### config.mk
export PLATFORM = asap7
export DESIGN_NAME = bus_datapath
export DESIGN_NICKNAME = d
export VERILOG_FILES = /design/src/rtl/bus_datapath_pkg.sv /design/src/rtl/bus_datapath_alu.sv /design/src/rtl/bus_datapath.sv
export SDC_FILE = /design/constraint.sdc
export NUM_CORES = 1
export LEC_CHECK = 0
export ABC_AREA = 0
export BUFFER_PORTS_ARGS = -buffer_cell BUFx4_ASAP7_75t_R
export CAP_MARGIN = 20
export CORE_ASPECT_RATIO = 0.5
export CORE_MARGIN = 1
export CORE_UTILIZATION = 32
export CORNER = WC
export CTS_CLUSTER_DIAMETER = 10
export DETAILED_ROUTE_END_ITERATION = 8
export SLEW_MARGIN = 20
export SYNTH_ARGS = -nofsm -noshare
export SYNTH_HDL_FRONTEND = slang
export SYNTH_SLANG_ARGS = --single-unit
### constraint.sdc
# times in ps, capacitances in fF
create_clock -name i_CLOCK -period 1510 [get_ports i_CLOCK]
set_input_delay 75.5 -clock i_CLOCK [delete_from_list [all_inputs] [get_ports i_CLOCK]]
set_output_delay 75.5 -clock i_CLOCK [all_outputs]
set_load 0.5 [all_outputs]
### src/rtl/bus_datapath_pkg.sv
// Shared control-signal definitions for the bus datapath and its control unit:
// control-word bit positions, control-word width, default data/address widths
// and the bus-source priority decode.
package bus_datapath_pkg;

    localparam int unsigned DATA_WIDTH_DEF = 8;
    localparam int unsigned ADDR_WIDTH_DEF = 4;
    localparam int unsigned CONTROL_WIDTH  = 16;

    // One bit per micro-operation in the control word
    localparam int unsigned c_HALT         = 0;
    localparam int unsigned c_MAR_IN       = 1;
    localparam int unsigned c_RAM_IN       = 2;
    localparam int unsigned c_RAM_OUT      = 3;
    localparam int unsigned c_IR_IN        = 4;
    localparam int unsigned c_IR_OUT       = 5;
    localparam int unsigned c_A_IN         = 6;
    localparam int unsigned c_A_OUT        = 7;
    localparam int unsigned c_B_IN         = 8;
    localparam int unsigned c_OUT_IN       = 9;
    localparam int unsigned c_ALU_OUT      = 10;
    localparam int unsigned c_ALU_SUB      = 11;
    localparam int unsigned c_PC_INC       = 12;
    localparam int unsigned c_PC_OUT       = 13;
    localparam int unsigned c_JUMP         = 14;
    localparam int unsigned c_FLAGS_UPDATE = 15;

    typedef enum logic [2:0] {
        SRC_NONE,
        SRC_PC,
        SRC_IR,
        SRC_RAM,
        SRC_A,
        SRC_ALU
    } bus_src_e;

    // Fixed-priority bus source: ALU > A > RAM > IR > PC, nothing otherwise
    function automatic bus_src_e bus_select(input logic [CONTROL_WIDTH-1:0] ctrl);
        if (ctrl[c_ALU_OUT]) return SRC_ALU;
        if (ctrl[c_A_OUT])   return SRC_A;
        if (ctrl[c_RAM_OUT]) return SRC_RAM;
        if (ctrl[c_IR_OUT])  return SRC_IR;
        if (ctrl[c_PC_OUT])  return SRC_PC;
        return SRC_NONE;
    endfunction

endpackage

### src/rtl/bus_datapath_alu.sv
// Adder/subtractor for the bus datapath. Subtraction is A + ~B + 1, so the
// carry out reads 1 when no borrow occurred.
module alu #(
    parameter int unsigned DATA_WIDTH = 8
) (
    input  logic [DATA_WIDTH-1:0] a,
    input  logic [DATA_WIDTH-1:0] b,
    input  logic                  alu_sub,
    output logic [DATA_WIDTH-1:0] result,
    output logic                  carry
);
    import bus_datapath_pkg::*;

    logic [DATA_WIDTH-1:0] operand;
    logic [DATA_WIDTH:0]   sum;

    // Widened add with optional inversion and carry-in for subtract
    always_comb begin
        operand = alu_sub ? ~b : b;
        sum     = {1'b0, a} + {1'b0, operand} + (DATA_WIDTH + 1)'(alu_sub);
        result  = sum[DATA_WIDTH-1:0];
        carry   = sum[DATA_WIDTH];
    end

endmodule

### src/rtl/bus_datapath.sv
// Single-bus datapath: A/B/IR/MAR/PC/OUT registers, RAM with asynchronous
// read, ALU and flags, halt latch and a program-load port.
// Optional feature: define BUS_CONTENTION_CHK_EN to add the sticky
// o_BUS_ERROR output flagging multiple simultaneous bus drivers.
module bus_datapath #(
    parameter int unsigned DATA_WIDTH    = 8,
    parameter int unsigned ADDR_WIDTH    = 4,
    parameter int unsigned CONTROL_WIDTH = bus_datapath_pkg::CONTROL_WIDTH
) (
    input  logic                       i_CLOCK,
    input  logic                       i_RESET_n,
    input  logic [CONTROL_WIDTH-1:0]   i_CONTROL_SIGNALS,
    input  logic                       i_LOAD_EN,
    input  logic [ADDR_WIDTH-1:0]      i_LOAD_ADDR,
    input  logic [DATA_WIDTH-1:0]      i_LOAD_DATA,
    output logic [DATA_WIDTH/2-1:0]    o_IR_DATA,
    output logic                       o_ZERO_FLAG,
    output logic                       o_CARRY_FLAG,
    output logic [DATA_WIDTH-1:0]      o_OUT_DATA,
    output logic                       o_HALTED
`ifdef BUS_CONTENTION_CHK_EN
    ,
    output logic                       o_BUS_ERROR
`endif
);
    import bus_datapath_pkg::*;

    logic [DATA_WIDTH-1:0] a_reg;
    logic [DATA_WIDTH-1:0] b_reg;
    logic [DATA_WIDTH-1:0] ir_reg;
    logic [DATA_WIDTH-1:0] out_reg;
    logic [ADDR_WIDTH-1:0] mar;
    logic [ADDR_WIDTH-1:0] pc;
    logic                  zero_flag;
    logic                  carry_flag;
    logic                  halted;

    logic [DATA_WIDTH-1:0] ram [2**ADDR_WIDTH];

    logic [DATA_WIDTH-1:0] bus;
    logic [DATA_WIDTH-1:0] alu_result;
    logic                  alu_carry;
    logic                  ctrl_en;
    logic                  ram_we;
    logic [ADDR_WIDTH-1:0] ram_waddr;
    logic [DATA_WIDTH-1:0] ram_wdata;

    alu #(.DATA_WIDTH(DATA_WIDTH)) u_alu (
        .a       (a_reg),
        .b       (b_reg),
        .alu_sub (i_CONTROL_SIGNALS[c_ALU_SUB]),
        .result  (alu_result),
        .carry   (alu_carry)
    );

    // Bus multiplexer with fixed source priority
    always_comb begin
        bus = '0;
        case (bus_select(i_CONTROL_SIGNALS))
            SRC_ALU: bus = alu_result;
            SRC_A:   bus = a_reg;
            SRC_RAM: bus = ram[mar];
            SRC_IR:  bus = DATA_WIDTH'(ir_reg[DATA_WIDTH/2-1:0]);
            SRC_PC:  bus = DATA_WIDTH'(pc);
            default: bus = '0;
        endcase
    end

    // Control word acts only when not loading a program and not halted;
    // RAM write port is resolved here so reset can veto it on the same edge
    always_comb begin
        ctrl_en   = !i_LOAD_EN && !halted;
        ram_we    = 1'b0;
        ram_waddr = mar;
        ram_wdata = bus;
        if (i_RESET_n) begin
            if (i_LOAD_EN) begin
                ram_we    = 1'b1;
                ram_waddr = i_LOAD_ADDR;
                ram_wdata = i_LOAD_DATA;
            end else if (ctrl_en && i_CONTROL_SIGNALS[c_RAM_IN]) begin
                ram_we = 1'b1;
            end
        end
    end

    // RAM storage: not cleared by reset
    always_ff @(posedge i_CLOCK) begin
        if (ram_we) begin
            ram[ram_waddr] <= ram_wdata;
        end
    end

    // Register file, PC, flags and halt latch
    always_ff @(posedge i_CLOCK or negedge i_RESET_n) begin
        if (!i_RESET_n) begin
            a_reg      <= '0;
            b_reg      <= '0;
            ir_reg     <= '0;
            out_reg    <= '0;
            mar        <= '0;
            pc         <= '0;
            zero_flag  <= 1'b0;
            carry_flag <= 1'b0;
            halted     <= 1'b0;
        end else if (ctrl_en) begin
            if (i_CONTROL_SIGNALS[c_MAR_IN]) mar     <= bus[ADDR_WIDTH-1:0];
            if (i_CONTROL_SIGNALS[c_IR_IN])  ir_reg  <= bus;
            if (i_CONTROL_SIGNALS[c_A_IN])   a_reg   <= bus;
            if (i_CONTROL_SIGNALS[c_B_IN])   b_reg   <= bus;
            if (i_CONTROL_SIGNALS[c_OUT_IN]) out_reg <= bus;
            if (i_CONTROL_SIGNALS[c_JUMP]) begin
                pc <= bus[ADDR_WIDTH-1:0];
            end else if (i_CONTROL_SIGNALS[c_PC_INC]) begin
                pc <= pc + ADDR_WIDTH'(1);
            end
            if (i_CONTROL_SIGNALS[c_FLAGS_UPDATE]) begin
                zero_flag  <= (alu_result == '0);
                carry_flag <= alu_carry;
            end
            if (i_CONTROL_SIGNALS[c_HALT]) halted <= 1'b1;
        end
    end

`ifdef BUS_CONTENTION_CHK_EN
    // Sticky contention flag: more than one bus driver requested on an edge
    always_ff @(posedge i_CLOCK or negedge i_RESET_n) begin
        if (!i_RESET_n) begin
            o_BUS_ERROR <= 1'b0;
        end else if ($countones({i_CONTROL_SIGNALS[c_ALU_OUT], i_CONTROL_SIGNALS[c_A_OUT],
                                 i_CONTROL_SIGNALS[c_RAM_OUT], i_CONTROL_SIGNALS[c_IR_OUT],
                                 i_CONTROL_SIGNALS[c_PC_OUT]}) > 1) begin
            o_BUS_ERROR <= 1'b1;
        end
    end
`endif

    assign o_IR_DATA    = ir_reg[DATA_WIDTH-1:DATA_WIDTH/2];
    assign o_ZERO_FLAG  = zero_flag;
    assign o_CARRY_FLAG = carry_flag;
    assign o_OUT_DATA   = out_reg;
    assign o_HALTED     = halted;

endmodule

* After elaboration in Yosys (flattened, before gate mapping)
Memory sizes are Yosys's and may differ from the RTL's.
Index checks and enable logic that the tools add are counted.
** Cells by class
- Add/subtract/negate cells :: 3
- Equal/unequal tests :: 5
- Muxes and demuxes :: 38
- Bitwise operators :: 1
- Reduce and logical (&&, ||, !) cells :: 14
** Operator list (number)
- $pmux W8 S5 :: 1
- $mux W3 :: 10
- $mux W8 :: 3
- $mux W1 :: 20
- $mux W4 :: 4
- $reduce_and A2 Y1 :: 8
- $add A8 B8 Y9 :: 1
- $add A9 B1 Y9 :: 1
- $logic_not A8 Y1 :: 1
- $not A8 Y8 :: 1
- $eq A3 B2 Y1 const B :: 2
- $eq A3 B3 Y1 const B :: 2
- $add A4 B1 Y4 const B :: 1
- $eq A3 B1 Y1 const B :: 1
- $logic_and A1 B1 Y1 :: 2
- $logic_not A1 Y1 :: 2
- $reduce_bool A2 Y1 :: 1
** Word-level totals
- Flip-flop bits (word level) :: 43
- RAM bits :: 128
- Bits of input ports :: 31
- Output and inout bits :: 15
- Word-level logic and storage cells :: 71
- Memories kept :: 1
** Memories
- ram :: words 16, width 8, rd ports 1, clocked after memory_dff 0, write ports 1, RTL line bus_datapath.sv:38 : logic [DATA_WIDTH-1:0] ram [2**ADDR_WIDTH];

* Longest topological paths before layout
Gate-level depths: netlist (run 1).
- Word-level depth :: 20
- Depth in mapped cells :: 13

* Cells and area by module
Synthesis (run 1) repeated with hierarchy kept, for this count alone.
** Second synthesis, totals
- Cell total of the unflattened synthesis :: 1185
- Area, all modules :: 150.407 um^2
** Modules (own cells, without submodules)
- bus_datapath :: instances 1, cells an instance 1104, area each 141.222 um^2
- alu :: instances 1, cells an instance 81, area each 9.185 um^2

* Worst setup path before layout (run 1)
No wires, ideal clock.
- Kind :: reg-to-reg
- Start point :: register b_reg[0]
- End point :: memory ram[12][4]
- Setup time :: 28.4 ps
- Data arrival time :: 584.2 ps
- Setup slack :: 897.4 ps
- Stages on the path, launching flop included :: 12
- Period minus slack after synthesis :: 612.6 ps
- Cell sequence :: DFFASRHQNx1 OR2x2 NAND2x1 FAx1 OR2x2 MAJx2 OA31x2 XNOR2x2 AO22x1 OA31x2 BUFx2 OA21x2
** Between the ends
- Longest elaborated chain between the ends :: 7
** RTL lines
- start, declared :: RTL line bus_datapath.sv:29 : logic [DATA_WIDTH-1:0] b_reg;
- start signal, assigned :: RTL line bus_datapath.sv:110 : if (i_CONTROL_SIGNALS[c_B_IN]) b_reg <= bus;
- $not A8 Y8 :: RTL line bus_datapath_alu.sv:19 : operand = alu_sub ? ~b : b;
- $mux W8 * :: RTL line bus_datapath_alu.sv:19
- $add A8 B8 Y9 * :: RTL line bus_datapath_alu.sv:20 : sum = {1'b0, a} + {1'b0, operand} + (DATA_WIDTH + 1)'(alu_sub);
- $add A9 B1 Y9 * :: RTL line bus_datapath_alu.sv:20
- $pmux W8 S5 * :: RTL line bus_datapath.sv:59 : case (bus_select(i_CONTROL_SIGNALS))
- $mux W8 :: RTL line bus_datapath.sv:77 : if (i_LOAD_EN) begin
- $mux W8 * :: RTL line bus_datapath.sv:76 : if (i_RESET_n) begin
- end, declared :: RTL line bus_datapath.sv:38
Every way passes the cells marked *; elsewhere a longest branch is shown, timed or not.

* Final worst setup path (run 1)
- Start point :: register mar[0]
- End point :: memory ram[11][7]
** Between the ends
- Longest elaborated chain between the ends :: 4
- Elaborated cells on any way between the ends :: 6
** RTL lines
- start, declared :: RTL line bus_datapath.sv:32 : logic [ADDR_WIDTH-1:0] mar;
- start signal, assigned :: RTL line bus_datapath.sv:107 : if (i_CONTROL_SIGNALS[c_MAR_IN]) mar <= bus[ADDR_WIDTH-1:0];
- $mem_v2 Z16 W8
- $pmux W8 S5 :: RTL line bus_datapath.sv:59
- $mux W8 :: RTL line bus_datapath.sv:77
- $mux W8 :: RTL line bus_datapath.sv:76
Parallel ways exist; a longest one is shown, timed or not.

==> impl_results.md, run 1 <==
* Worst Hold Class: in2async
* M4 WL at 198 µm
* Vias in the first global route at 9,097
* Worst path arrival time at 917 ps
* ANT cells at 0
* Fill cells at 1,974
* Synthesized area per cell at 0.126 µm²
* Maxcap violations at 0
* Final WL at 3300 µm
* Outcome: completed
* Clock Skew at 11.3 ps
* Worst R2R Path Depth at 9
* Number of cells on the critical path at 9
* Worst Slack Setup Final at 695 ps
* Total core area at 432 µm²
* Gpl congestion at 0.568
* RSZ-0062 raised after global routing: false
* Hpwl dp at 2230 µm
* Largest register FFs at 128
* Initial core utilization at 32.7%
* Slew Viols, Final at 0
* CP startpoint kind: flop
* FFs w/ async S/R, synth at 25.1%
* Initial DRC Count at 232
* Yosys warns at 1
* Worst-skew pair later-pin latency at 117 ps
* Largest net degree at the start of global routing at 76
* Root buffer cell: BUFx8
* TritonRoute pass-1 iters at 4
* Register bank with the most flops: ram
* Area growth syn-to-layout at 9.63%
* Worst slew pin tran at 243 ps
* Total negative setup slack at 0 ps
* I/O Pins at 46
* First-pass GRT wire length at 4970 µm
* Register area share after synthesis at 38.0%
* Top cell type's share of synthesized area at 26.4%
* WL M2 at 1350 µm
* Maximum clock frequency at 1230 MHz
* CTS max path bufs at 2
* Worst R2R End: ram[11][7]
* Most common cell after layout, fill and taps aside: NAND2x1
* TritonCTS buffer count at 17
* Tot GR Track Use at 7.43%
* Most frequent cells in the layout: 183 x NAND2x1, 156 x OA21x2, 128 x DFFHQNx1, 107 x INVx1, 88 x AO21x1
* Period utilization at 54.0%
* Synth area leaders: DFFHQNx1 26%, DFFASRHQNx1 12%, NAND2x1 11%
* Kind of critical path: reg2reg
* Die ar. at 534 µm²
* Clk pin slew, worst setup/hold paths at 21 ps
* Share of cells above drive strength 1 at 37.5%
* Final Hold Viols at 0
* DR vias at 10,100
* Reg2reg setup slack at 695 ps
* FP Rows at 54
* Post-Place Worst Slack at 745 ps
* Top_reg_cell synth: DFFHQNx1
* Worst path required time at 1612 ps
* Vias per inst at 7.74
* Antenna-violating nets left at 0
* CP top delay family: compound AO/OA/AOI/OAI gates
* Max incr delay on CP at 165 ps
* Crit path cell chain: BUFx5 -> BUFx2 -> NAND2x1 -> OA211x2 -> OA21x2 -> OA211x2 -> OR4x1 -> AO32x1 -> OA21x2
* DRC at 0
* H-tree Lvls at 4
* Cell Area, Synth at 141 µm²
* VDD IR max at 1150 µV
* Yosys cell types at 42
* WL/cell at 2.52 µm
* Syn Inst Count at 1,121
* Worst r2r src: mar[0]
* Final setup viols at 0
* Lkg Pwr at 1.66 µW
* WP buf/inv at 2
* Cell taking the most area after synthesis: DFFHQNx1
* Nets at 1,191
* Port bufs at 45
* Clock Sinks at 171
* Crit Path Max Fanout at 75
* Routed length on M3 at 1670 µm
* Final core occ at 35.8%
* Die Y at 16.9 µm
* Pwr per Cell Area at 3710 nW/µm²
* Max stage delay cell, worst path: BUFx2
* CTS tree: done
* CP endpoint kind: flop
* Slew margin rel. at 24.2%
* Seq cells post-synth at 171
* Post-CTS Resized at 0
* GRT overflow at 0
* Die width at 31.7 µm
* Post-layout min period at 815 ps
final cells by class:
| class | instances | area [µm²] | share of cell area [%] |
|---|---|---|---|
| tap | 136 | 3.97 | 2.56 |
| sequential | 171 | 53.6 | 34.7 |
| clock inverter | 11 | 2.25 | 1.45 |
| clock buffer | 21 | 6.09 | 3.94 |
| timing repair buffer | 63 | 6.36 | 4.11 |
| inverter | 108 | 4.75 | 3.07 |
| multi-input combinational | 755 | 75.8 | 49.0 |
| tie | 43 | 1.88 | 1.22 |
stage by stage:
step	instances	power [µW]	hold slack (ps)	instance area, µm²
floorplan	1163	429	47.3	143
global route	1308	592	1.32	155
global placement	1266	451	89.4	145
detailed placement	1272	453	89.2	146
finish	1308	574	6.22	155
CTS	1306	573	3.83	155
how the worst max path moves through the flow:
stage	slack, ps	to	startpoint
final	695	ram[11][7]	mar[0]
after global routing	675	ram[11][7]	mar[0]
after CTS	736	ram[11][7]	mar[0]
after detailed placement	745	ram[11][7]	mar[0]
after global placement	751	ram[12][7]	mar[0]
after floorplan	897	ram[12][4]	b_reg[0]
layer usage:
metal	vias up	global-route usage, %	part of all wire (%)
M7	-	0	0
M6	0	0	0
M5	0	1.88	2.5
M4	79	1.32	6.0
M3	468	15.8	51
M2	5767	16.9	41
M1	3814	-	-
Yosys cell counts, types with 9 or more instances:
cell         instances
NAND2x1            183
OA21x2             156
DFFHQNx1           128
INVx1              107
AO21x1              88
OA211x2             75
BUFx2               70
OR3x1               47
AND2x2              44
DFFASRHQNx1         43
OR2x2               32
NOR2x1              29
AO22x1              19
XNOR2x2             12
BUFx3               11
OAI21x1             10
AND3x1               9
cell families (layout without fill, tap and decap cells):
family                   count (synthesis)  count (layout)  share of synthesized area, %
AO/OA/AOI/OAI                          380             380                          29.2
AND/OR/NAND/NOR                        354             354                          22.1
buffers and inverters                  194             203                          8.26
flip-flops                             171             171                          38.0
XOR/XNOR                                19              19                          2.17
adder cells (fa/ha/maj)                  2               2                         0.238
other                                    1              43                        0.0310
what timing repair did:
item,CTS,global route
hold buffers,2,0
setup buffers,0,0
hold endpoints to repair,26,0
report_power, final:
| group | internal [µW] | switching (µW) | total [µW] |
|---|---|---|---|
| sequential | 185 | 31.1 | 216 |
| combinational | 134 | 102 | 236 |
| clock | 71.2 | 49.6 | 121 |
No activity file was read; power rests on OpenSTA's default activity.
==> run 2: changes to the inputs <==
--- a/config.mk
+++ b/config.mk
@@ -5,7 +5,7 @@
 export SDC_FILE = /design/constraint.sdc
 export NUM_CORES = 1
 export LEC_CHECK = 0
-export ABC_AREA = 0
+export ABC_AREA = 1
 export BUFFER_PORTS_ARGS = -buffer_cell BUFx4_ASAP7_75t_R
 export CAP_MARGIN = 20
 export CORE_ASPECT_RATIO = 0.5
==> constraint.sdc (replaced) <==
# times in ps, capacitances in fF
create_clock -name i_CLOCK -period 750 [get_ports i_CLOCK]
set_input_delay 37.5 -clock i_CLOCK [delete_from_list [all_inputs] [get_ports i_CLOCK]]
set_output_delay 37.5 -clock i_CLOCK [all_outputs]
set_load 0.5 [all_outputs]
==> run 2 against run 1 <==
Count of clock-buffer cells in the layout shrank 1. Clock power grew 120%. Sequential power up 98%. Synthesized area shrank 5.6%. Critical path type unchanged. Critical endpoint is now ram[8][2]. Largest cell class unchanged. Largest power group unchanged.
==> impl_results.md, run 2 <==
* Outcome: completed (unchanged)
* RSZ-0062 raised after global routing: false (unchanged)
* FF+latch area at 53.6 µm² (unchanged)
* Die Y at 16.4 µm (was 16.9 µm)
* Port bufs at 45 (unchanged)
* Yosys warns at 1 (unchanged)
* Largest register FFs at 128 (unchanged)
* Adder-Cell Fraction of Synth Area at 0.153% (was 0.238%)
* Final WL at 3100 µm (was 3300 µm)
* DR vias at 9,311 (was 10,100)
* FP Rows at 53 (was 54)
* Crit Path Max Fanout at 34 (was 75)
* Register bank with the most flops: ram (unchanged)
* Synthesized area per cell at 0.131 µm² (was 0.126 µm²)
* Post-synthesis compound-gate area fraction at 30.2% (was 29.2%)
* CP endpoint kind: flop (unchanged)
* Post-layout min period at 666 ps (was 815 ps)
* Yosys cell types at 37 (was 42)
* Slew margin rel. at 24.4% (was 24.2%)
* VDD IR max at 2390 µV (was 1150 µV)
* Multi-input gate area at 70.6 µm² (was 75.8 µm²)
* Top cells by count, synth: 171 x AOI21x1, 164 x AO21x1, 154 x AND2x2 (was 183 x NAND2x1, 156 x OA21x2, 128 x DFFHQNx1)
* First-pass GRT wire length at 4700 µm (was 4970 µm)
* Vias in the first global route at 8,424 (was 9,097)
* FFs w/ async S/R, synth at 25.1% (unchanged)
* Worst slew pin tran at 242 ps (was 243 ps)
* Reg2reg setup slack at 84 ps (was 695 ps)
* Fill cells at 1,909 (was 1,974)
* TritonRoute pass-1 iters at 4 (unchanged)
* GRT overflow at 0 (unchanged)
* Max stage delay cell, worst path: BUFx2 (unchanged)
* DRC at 0 (unchanged)
* Worst Slack Setup Final at 84.3 ps (was 695 ps)
* Design Power at 1160 µW (was 574 µW)
* Nets at 1,119 (was 1,191)
* Die ar. at 507 µm² (was 534 µm²)
* Antenna-violating nets left at 0 (unchanged)
* Pwr per Cell Area at 7710 nW/µm² (was 3710 nW/µm²)
* Post-CTS Resized at 0 (unchanged)
* Initial DRC Count at 148 (was 232)
* Final setup viols at 0 (unchanged)
* Lkg Pwr at 1.59 µW (was 1.66 µW)
* Number of setup buffers added after CTS at 0 (unchanged)
* Area growth syn-to-layout at 12.9% (was 9.63%)
* Maxcap violations at 0 (unchanged)
* Cell Area, Synth at 133 µm² (was 141 µm²)
* Gpl congestion at 0.557 (was 0.568)
* Tot GR Track Use at 7.49% (was 7.43%)
* Syn Inst Count at 1,017 (was 1,121)
* Cell taking the most area after synthesis: DFFHQNx1 (unchanged)
* Vias per inst at 7.55 (was 7.74)
* Worst path required time at 835 ps (was 1612 ps)
* Hold Buf Count CTS at 8 (was 2)
* Clock Sinks at 171 (unchanged)
* Hpwl dp at 2180 µm (was 2230 µm)
* Clk pin slew, worst setup/hold paths at 23 ps (was 21 ps)
* Share of cells above drive strength 1 at 27.5% (was 37.5%)
* Most common cell in the netlist: AOI21x1 (was NAND2x1)
* Crit path cell chain: BUFx2 -> NOR2x1 -> AO21x1 -> NOR2x1 -> AND3x1 -> INVx1 -> AND2x2 -> AOI21x1 (was BUFx5 -> BUFx2 -> NAND2x1 -> OA211x2 -> OA21x2 -> OA211x2 -> OR4x1 -> AO32x1 -> OA21x2)
* Final Hold Viols at 0 (unchanged)
* Slew Viols, Final at 0 (unchanged)
* Seq cells post-synth at 171 (unchanged)
* Kind of critical path: reg2reg (unchanged)
* WL/cell at 2.51 µm (was 2.52 µm)
* Worst path arrival time at 751 ps (was 917 ps)
* Largest net degree at the start of global routing at 66 (was 76)
* I/O Pins at 46 (unchanged)
* H-tree Lvls at 4 (unchanged)
* Register area share after synthesis at 40.2% (was 38.0%)
* Root buffer cell: BUFx8 (unchanged)
* CTS max path bufs at 2 (unchanged)
* Die width at 30.9 µm (was 31.7 µm)
* ANT cells at 0 (unchanged)
* Total core area at 412 µm² (was 432 µm²)
* Top_reg_cell synth: DFFHQNx1 (unchanged)
* Worst Hold Class: in2reg (was in2async)
* WHS at 1.91 ps (was 6.22 ps)
* XOR/XNOR Fraction of Synth Area at 2.33% (was 2.17%)
* CP startpoint kind: flop (unchanged)
* Worst-skew pair later-pin latency at 116 ps (was 117 ps)
* Total negative setup slack at 0 ps (unchanged)
* Most frequent cells in the layout: 171 x AOI21x1, 164 x AO21x1, 154 x AND2x2, 128 x DFFHQNx1, 68 x INVx1 (was 183 x NAND2x1, 156 x OA21x2, 128 x DFFHQNx1, 107 x INVx1, 88 x AO21x1)
* TritonCTS buffer count at 17 (unchanged)
* Max incr delay on CP at 118 ps (was 165 ps)
* Top cell type's share of synthesized area at 28.0% (was 26.4%)
* Dominant cell type by count on the critical path: NOR2x1
* CTS tree: done (unchanged)
* Synth area leaders: DFFHQNx1 28%, AOI21x1 15%, DFFASRHQNx1 12% (was DFFHQNx1 26%, DFFASRHQNx1 12%, NAND2x1 11%)
* Maximum clock frequency at 1500 MHz (was 1230 MHz)
* Clock Skew at 10.4 ps (was 11.3 ps)
* Most common cell after layout, fill and taps aside: AOI21x1 (was NAND2x1)
* Period utilization at 88.8% (was 54.0%)
* Post-Place Worst Slack at 98.1 ps (was 745 ps)
* Largest family of logic cells by synthesized area: compound AO/OA/AOI/OAI gates (unchanged)
* Initial core utilization at 32.4% (was 32.7%)
* Fraction of the mapped netlist area in simple logic gates at 20.3% (was 22.1%)
run 2: cell count changes after synthesis, sizes merged, moves of 35 or more:
cell | previous run | this run
AND2 | 44 | 155
AO21 | 88 | 164
AOI21 | 2 | 171
INV | 108 | 73
NAND2 | 183 | 33
NOR2 | 29 | 65
OA21 | 156 | 12
OA211 | 75 | 0
OR3 | 47 | 5
run 2: stage by stage:
step | std cells | instance area [µm²] | util, %
4_1_cts | 1231 | 150 | 36.5
6_report | 1233 | 150 | 36.5
3_3_place_gp | 1191 | 140 | 34.0
2_1_floorplan | 1059 | 135 | -
3_5_place_dp | 1191 | 140 | 34.0
5_1_grt | 1233 | 150 | 36.5
run 2: kinds of logic (layout without fill, tap and decap cells):
group | count (synthesis) | in the layout
other | 1 | 43
AND/OR/NAND/NOR | 300 | 300
adder cells (fa/ha/maj) | 1 | 1
AO/OA/AOI/OAI | 384 | 384
flip-flops | 171 | 171
XOR/XNOR | 19 | 19
buffers and inverters | 141 | 182
run 2: critical path, delay by kind of cell, from the launching register on:
kind	cells	cell delay, ps
flip-flops	1	92
AND/OR/NAND/NOR	4	255
AO/OA/AOI/OAI	2	73
buffers and inverters	2	207
run 2: where the power goes:
part | internal, µW | switching (µW)
Clock | 156 | 107
Combinational | 229 | 240
Sequential | 373 | 53.7
run 2: final timing paths:
check,start,end,cells after the start
worst max-delay path,mar[1],ram[8][2],8
worst min-delay path,i_CONTROL_SIGNALS[14],pc[2],4
worst max register to register,mar[1],ram[8][2],8
worst min register to register,o_ZERO_FLAG,o_ZERO_FLAG,1
max in group asynchronous,i_RESET_n,b_reg[0],3
min in group asynchronous,i_RESET_n,o_OUT_DATA[6],3
run 2: area by class of cell:
cell class,instances,area share (%)
Multi-Input combinational cell,704,46.9
Sequential cell,171,35.6
Timing Repair Buffer,77,4.96
Clock buffer,20,4.24
Tap cell,133,2.58
Inverter,73,2.22
Clock inverter,12,2.20
Tie cell,43,1.25
run 2: layer usage:
metal | global-route usage [%] | wire length, µm
M7 | 0 | 0
M6 | 0 | 0
M5 | 1.42 | 64
M4 | 1.55 | 245
M3 | 15.0 | 1490
M2 | 18.3 | 1300
==> run 3: changes to the inputs <==
--- a/config.mk
+++ b/config.mk
@@ -9,7 +9,7 @@
 export BUFFER_PORTS_ARGS = -buffer_cell BUFx4_ASAP7_75t_R
 export CAP_MARGIN = 20
 export CORE_ASPECT_RATIO = 0.5
-export CORE_MARGIN = 1
+export CORE_MARGIN = 1.5
 export CORE_UTILIZATION = 32
 export CORNER = WC
 export CTS_CLUSTER_DIAMETER = 10
==> constraint.sdc (replaced) <==
# times in ps, capacitances in fF
create_clock -name i_CLOCK -period 610 [get_ports i_CLOCK]
set_input_delay 30.5 -clock i_CLOCK [delete_from_list [all_inputs] [get_ports i_CLOCK]]
set_output_delay 30.5 -clock i_CLOCK [all_outputs]
set_load 0.5 [all_outputs]
==> run 3 against run 2 <==
First-iteration DRC count decreased by 30%. Non-clock buffer count grew 22. Via count shrank 2.1%. Core utilization is 0.23 points lower. Clock power is 8.0% higher. Critical endpoint is now ram[7][3]. Largest power group unchanged.
==> impl_results.md, run 3 (synthesis gave the netlist of run 2 again) <==
* Total negative setup slack at 0 ps (unchanged)
* Maximum clock frequency at 1670 MHz (was 1500 MHz)
* Post-route cell area at 150 µm² (about the same)
* Worst-skew pair later-pin latency at 116 ps (about the same)
* Post-layout min period at 600 ps (was 666 ps)
* Most common cell after layout, fill and taps aside: AOI21x1 (unchanged)
* Worst slew pin tran at 230 ps (was 242 ps)
* Worst path arrival time at 687 ps (was 751 ps)
* FP Rows at 53 (unchanged)
* Number of setup buffers added after CTS at 0 (unchanged)
* Worst hold path depth at 4 (unchanged)
* Area growth syn-to-layout at 12.4% (was 12.9%)
* Max stage delay cell, worst path: DFFASRHQNx1 (was BUFx2)
* Worst Hold Class: in2reg (unchanged)
* RSZ-0062 raised after global routing: true (was false)
* Fill cells at 1,925 (was 1,909)
* Largest register FFs at 128 (unchanged)
* Total core area at 413 µm² (was 412 µm²)
* Clk pwr share at 20.5% (was 22.7%)
* TritonCTS buffer count at 17 (unchanged)
* CP top delay family: compound AO/OA/AOI/OAI gates (was simple AND/OR/NAND/NOR gates)
* WP buf/inv at 2 (unchanged)
* Outcome: completed (unchanged)
* Most frequent cells in the layout: 171 x AOI21x1, 164 x AO21x1, 154 x AND2x2, 128 x DFFHQNx1, 68 x INVx1 (unchanged)
* Die width at 31.9 µm (was 30.9 µm)
* ANT cells at 0 (unchanged)
* Placement Cell Area at 141 µm² (was 140 µm²)
* Final setup viols at 0 (unchanged)
* Crit path cell chain: BUFx10 -> AO21x1 -> AO21x1 -> AOI21x1 -> OAI21x1 -> NAND2x1 -> AOI21x1 -> NAND2x2 -> AOI21x1 -> BUFx3 -> AOI21x1 (was BUFx2 -> NOR2x1 -> AO21x1 -> NOR2x1 -> AND3x1 -> INVx1 -> AND2x2 -> AOI21x1)
* Antenna-violating nets left at 0 (unchanged)
* Initial core utilization at 32.3% (was 32.4%)
* Share of cells above drive strength 1 at 28.8% (was 27.5%)
* CTS tree: done (unchanged)
* Die ar. at 555 µm² (was 507 µm²)
* Maxcap violations at 0 (unchanged)
* M4 WL at 193 µm (was 245 µm)
* Dominant cell type by count on the critical path: AOI21x1 (was NOR2x1)
* First-pass GRT wire length at 4680 µm (was 4700 µm)
* H-tree Lvls at 4 (unchanged)
* WL M2 at 1310 µm (was 1300 µm)
* Post-Place Worst Slack at 10.9 ps (was 98.1 ps)
* Vias in the first global route at 8,561 (was 8,424)
* Clock Sinks at 171 (unchanged)
* DR vias at 9,111 (was 9,311)
* Switching share of power at 34.7% (was 34.6%)
* WL/cell at 2.43 µm (was 2.51 µm)
* I/O Pins at 46 (unchanged)
* Pwr per Cell Area at 9260 nW/µm² (was 7710 nW/µm²)
* Worst path required time at 696 ps (was 835 ps)
* Final WL at 3040 µm (was 3100 µm)
* Routed length on M3 at 1470 µm (was 1490 µm)
* Worst R2R Path Depth at 11 (was 8)
* Worst Slack Setup Final at 9.74 ps (was 84.3 ps)
* Pint at 905 µW (was 758 µW)
* Kind of critical path: reg2reg (unchanged)
* Sw Pwr at 481 µW (was 401 µW)
* Clk pin slew, worst setup/hold paths at 20 ps (was 23 ps)
* Lkg Pwr at 1.59 µW (about the same)
* Max incr delay on CP at 117 ps (was 118 ps)
* Period utilization at 98.4% (was 88.8%)
* VDD IR max at 2750 µV (was 2390 µV)
* Sequential share of power at 37.7% (was 36.8%)
* Number of cells on the critical path at 11 (was 8)
* CP startpoint kind: flop (unchanged)
* Final Hold Viols at 0 (unchanged)
* CTS max path bufs at 2 (unchanged)
* Vias per inst at 7.27 (was 7.55)
* Slew margin rel. at 28.0% (was 24.4%)
* Slew Viols, Final at 0 (unchanged)
* Hpwl dp at 2210 µm (was 2180 µm)
* GRT overflow at 0 (unchanged)
* Root buffer cell: BUFx8 (unchanged)
* Gpl congestion at 0.569 (was 0.557)
* Logic pwr share at 41.8% (was 40.5%)
* Initial DRC Count at 104 (was 148)
* Largest net degree at the start of global routing at 66 (unchanged)
* Register bank with the most flops: ram (unchanged)
* Die Y at 17.4 µm (was 16.4 µm)
* Design Power at 1390 µW (was 1160 µW)
* DRC at 0 (unchanged)
* Crit Path Max Fanout at 65 (was 34)
* CP endpoint kind: flop (unchanged)
* Tot GR Track Use at 6.72% (was 7.49%)
* Clock Skew at 10.2 ps (was 10.4 ps)
* Nets at 1,141 (was 1,119)
* TritonRoute pass-1 iters at 4 (unchanged)
* Port bufs at 45 (unchanged)
[run 3: cell types whose count changed in the layout (fill, tap and decap cells not counted), moves of 2 or more]
| cell | change |
|---|---|
| INVx6 | +3 |
| BUFx3 | +2 |
| CKINVDCx8 | -3 |
| BUFx6f | -5 |
| BUFx2 | +22 |
| INVx3 | +2 |
| BUFx5 | +2 |
| BUFx24 | -2 |
[run 3: power by group through the flow]
stage | clock network [µW] | registers (µW) | logic [µW]
after floorplan | 0 | 521 | 501
after global placement | 0 | 530 | 574
after detailed placement | 0 | 531 | 579
after CTS | 286 | 523 | 583
after global routing | 295 | 530 | 610
final | 284 | 523 | 581
[run 3: through the flow]
step / std cells / util [%] / hold WS [ps]
final: 1254 / 36.3 / 9.14
after global routing: 1254 / 36.3 / 8.14
after CTS: 1254 / 36.3 / 7.73
after detailed placement: 1212 / 34.3 / 50.4
after global placement: 1212 / 34.3 / 50.4
after floorplan: 1059 / - / 2.25
[run 3: layer usage]
metal  vias to the layer above  GRT usage, %  share of wire, %
M1                        3495             -                 -
M6                           0             0                 0
M7                           -             0                 0
M3                         408          13.4                48
M4                          62          1.39               6.3
M5                           0          1.56               2.3
M2                        5146          16.3                43
[run 3: path summary, 6_finish.rpt]
path | endpoint | slack [ps] | start
max | ram[7][3] | 10 | mar[0]
min | o_ZERO_FLAG | 9 | i_CONTROL_SIGNALS[15]
max reg2reg | ram[7][3] | 10 | mar[0]
min reg2reg | o_ZERO_FLAG | 82 | o_ZERO_FLAG
max in group asynchronous | b_reg[2] | 483 | i_RESET_n
min in group asynchronous | ir_reg[7] | 19 | i_RESET_n
[run 3: what timing repair did]
action / CTS / global route
endpoints found under the setup margin: 0 / 30
gates resized for setup: 0 / 4
hold endpoints to repair: 19 / 0
hold buffers: 11 / 0
[run 3: worst min-delay path: cells and delay by family]
| kind | cells | cell delay (ps) |
|---|---|---|
| AO/OA/AOI/OAI | 1 | 17 |
| AND/OR/NAND/NOR | 1 | 47 |
| buffers and inverters | 2 | 50 |
[run 3: final cells by class]
class	instances	area [µm²]	share of cell area (%)
clock buffers	18	5.51	3.68
clock inverters	13	1.98	1.32
inverters	73	3.37	2.25
multi-input cells	704	70.6	47.1
flip-flops and latches	171	53.6	35.8
well taps	133	3.88	2.59
tie cells	43	1.88	1.26
repair buffers	99	8.95	5.98
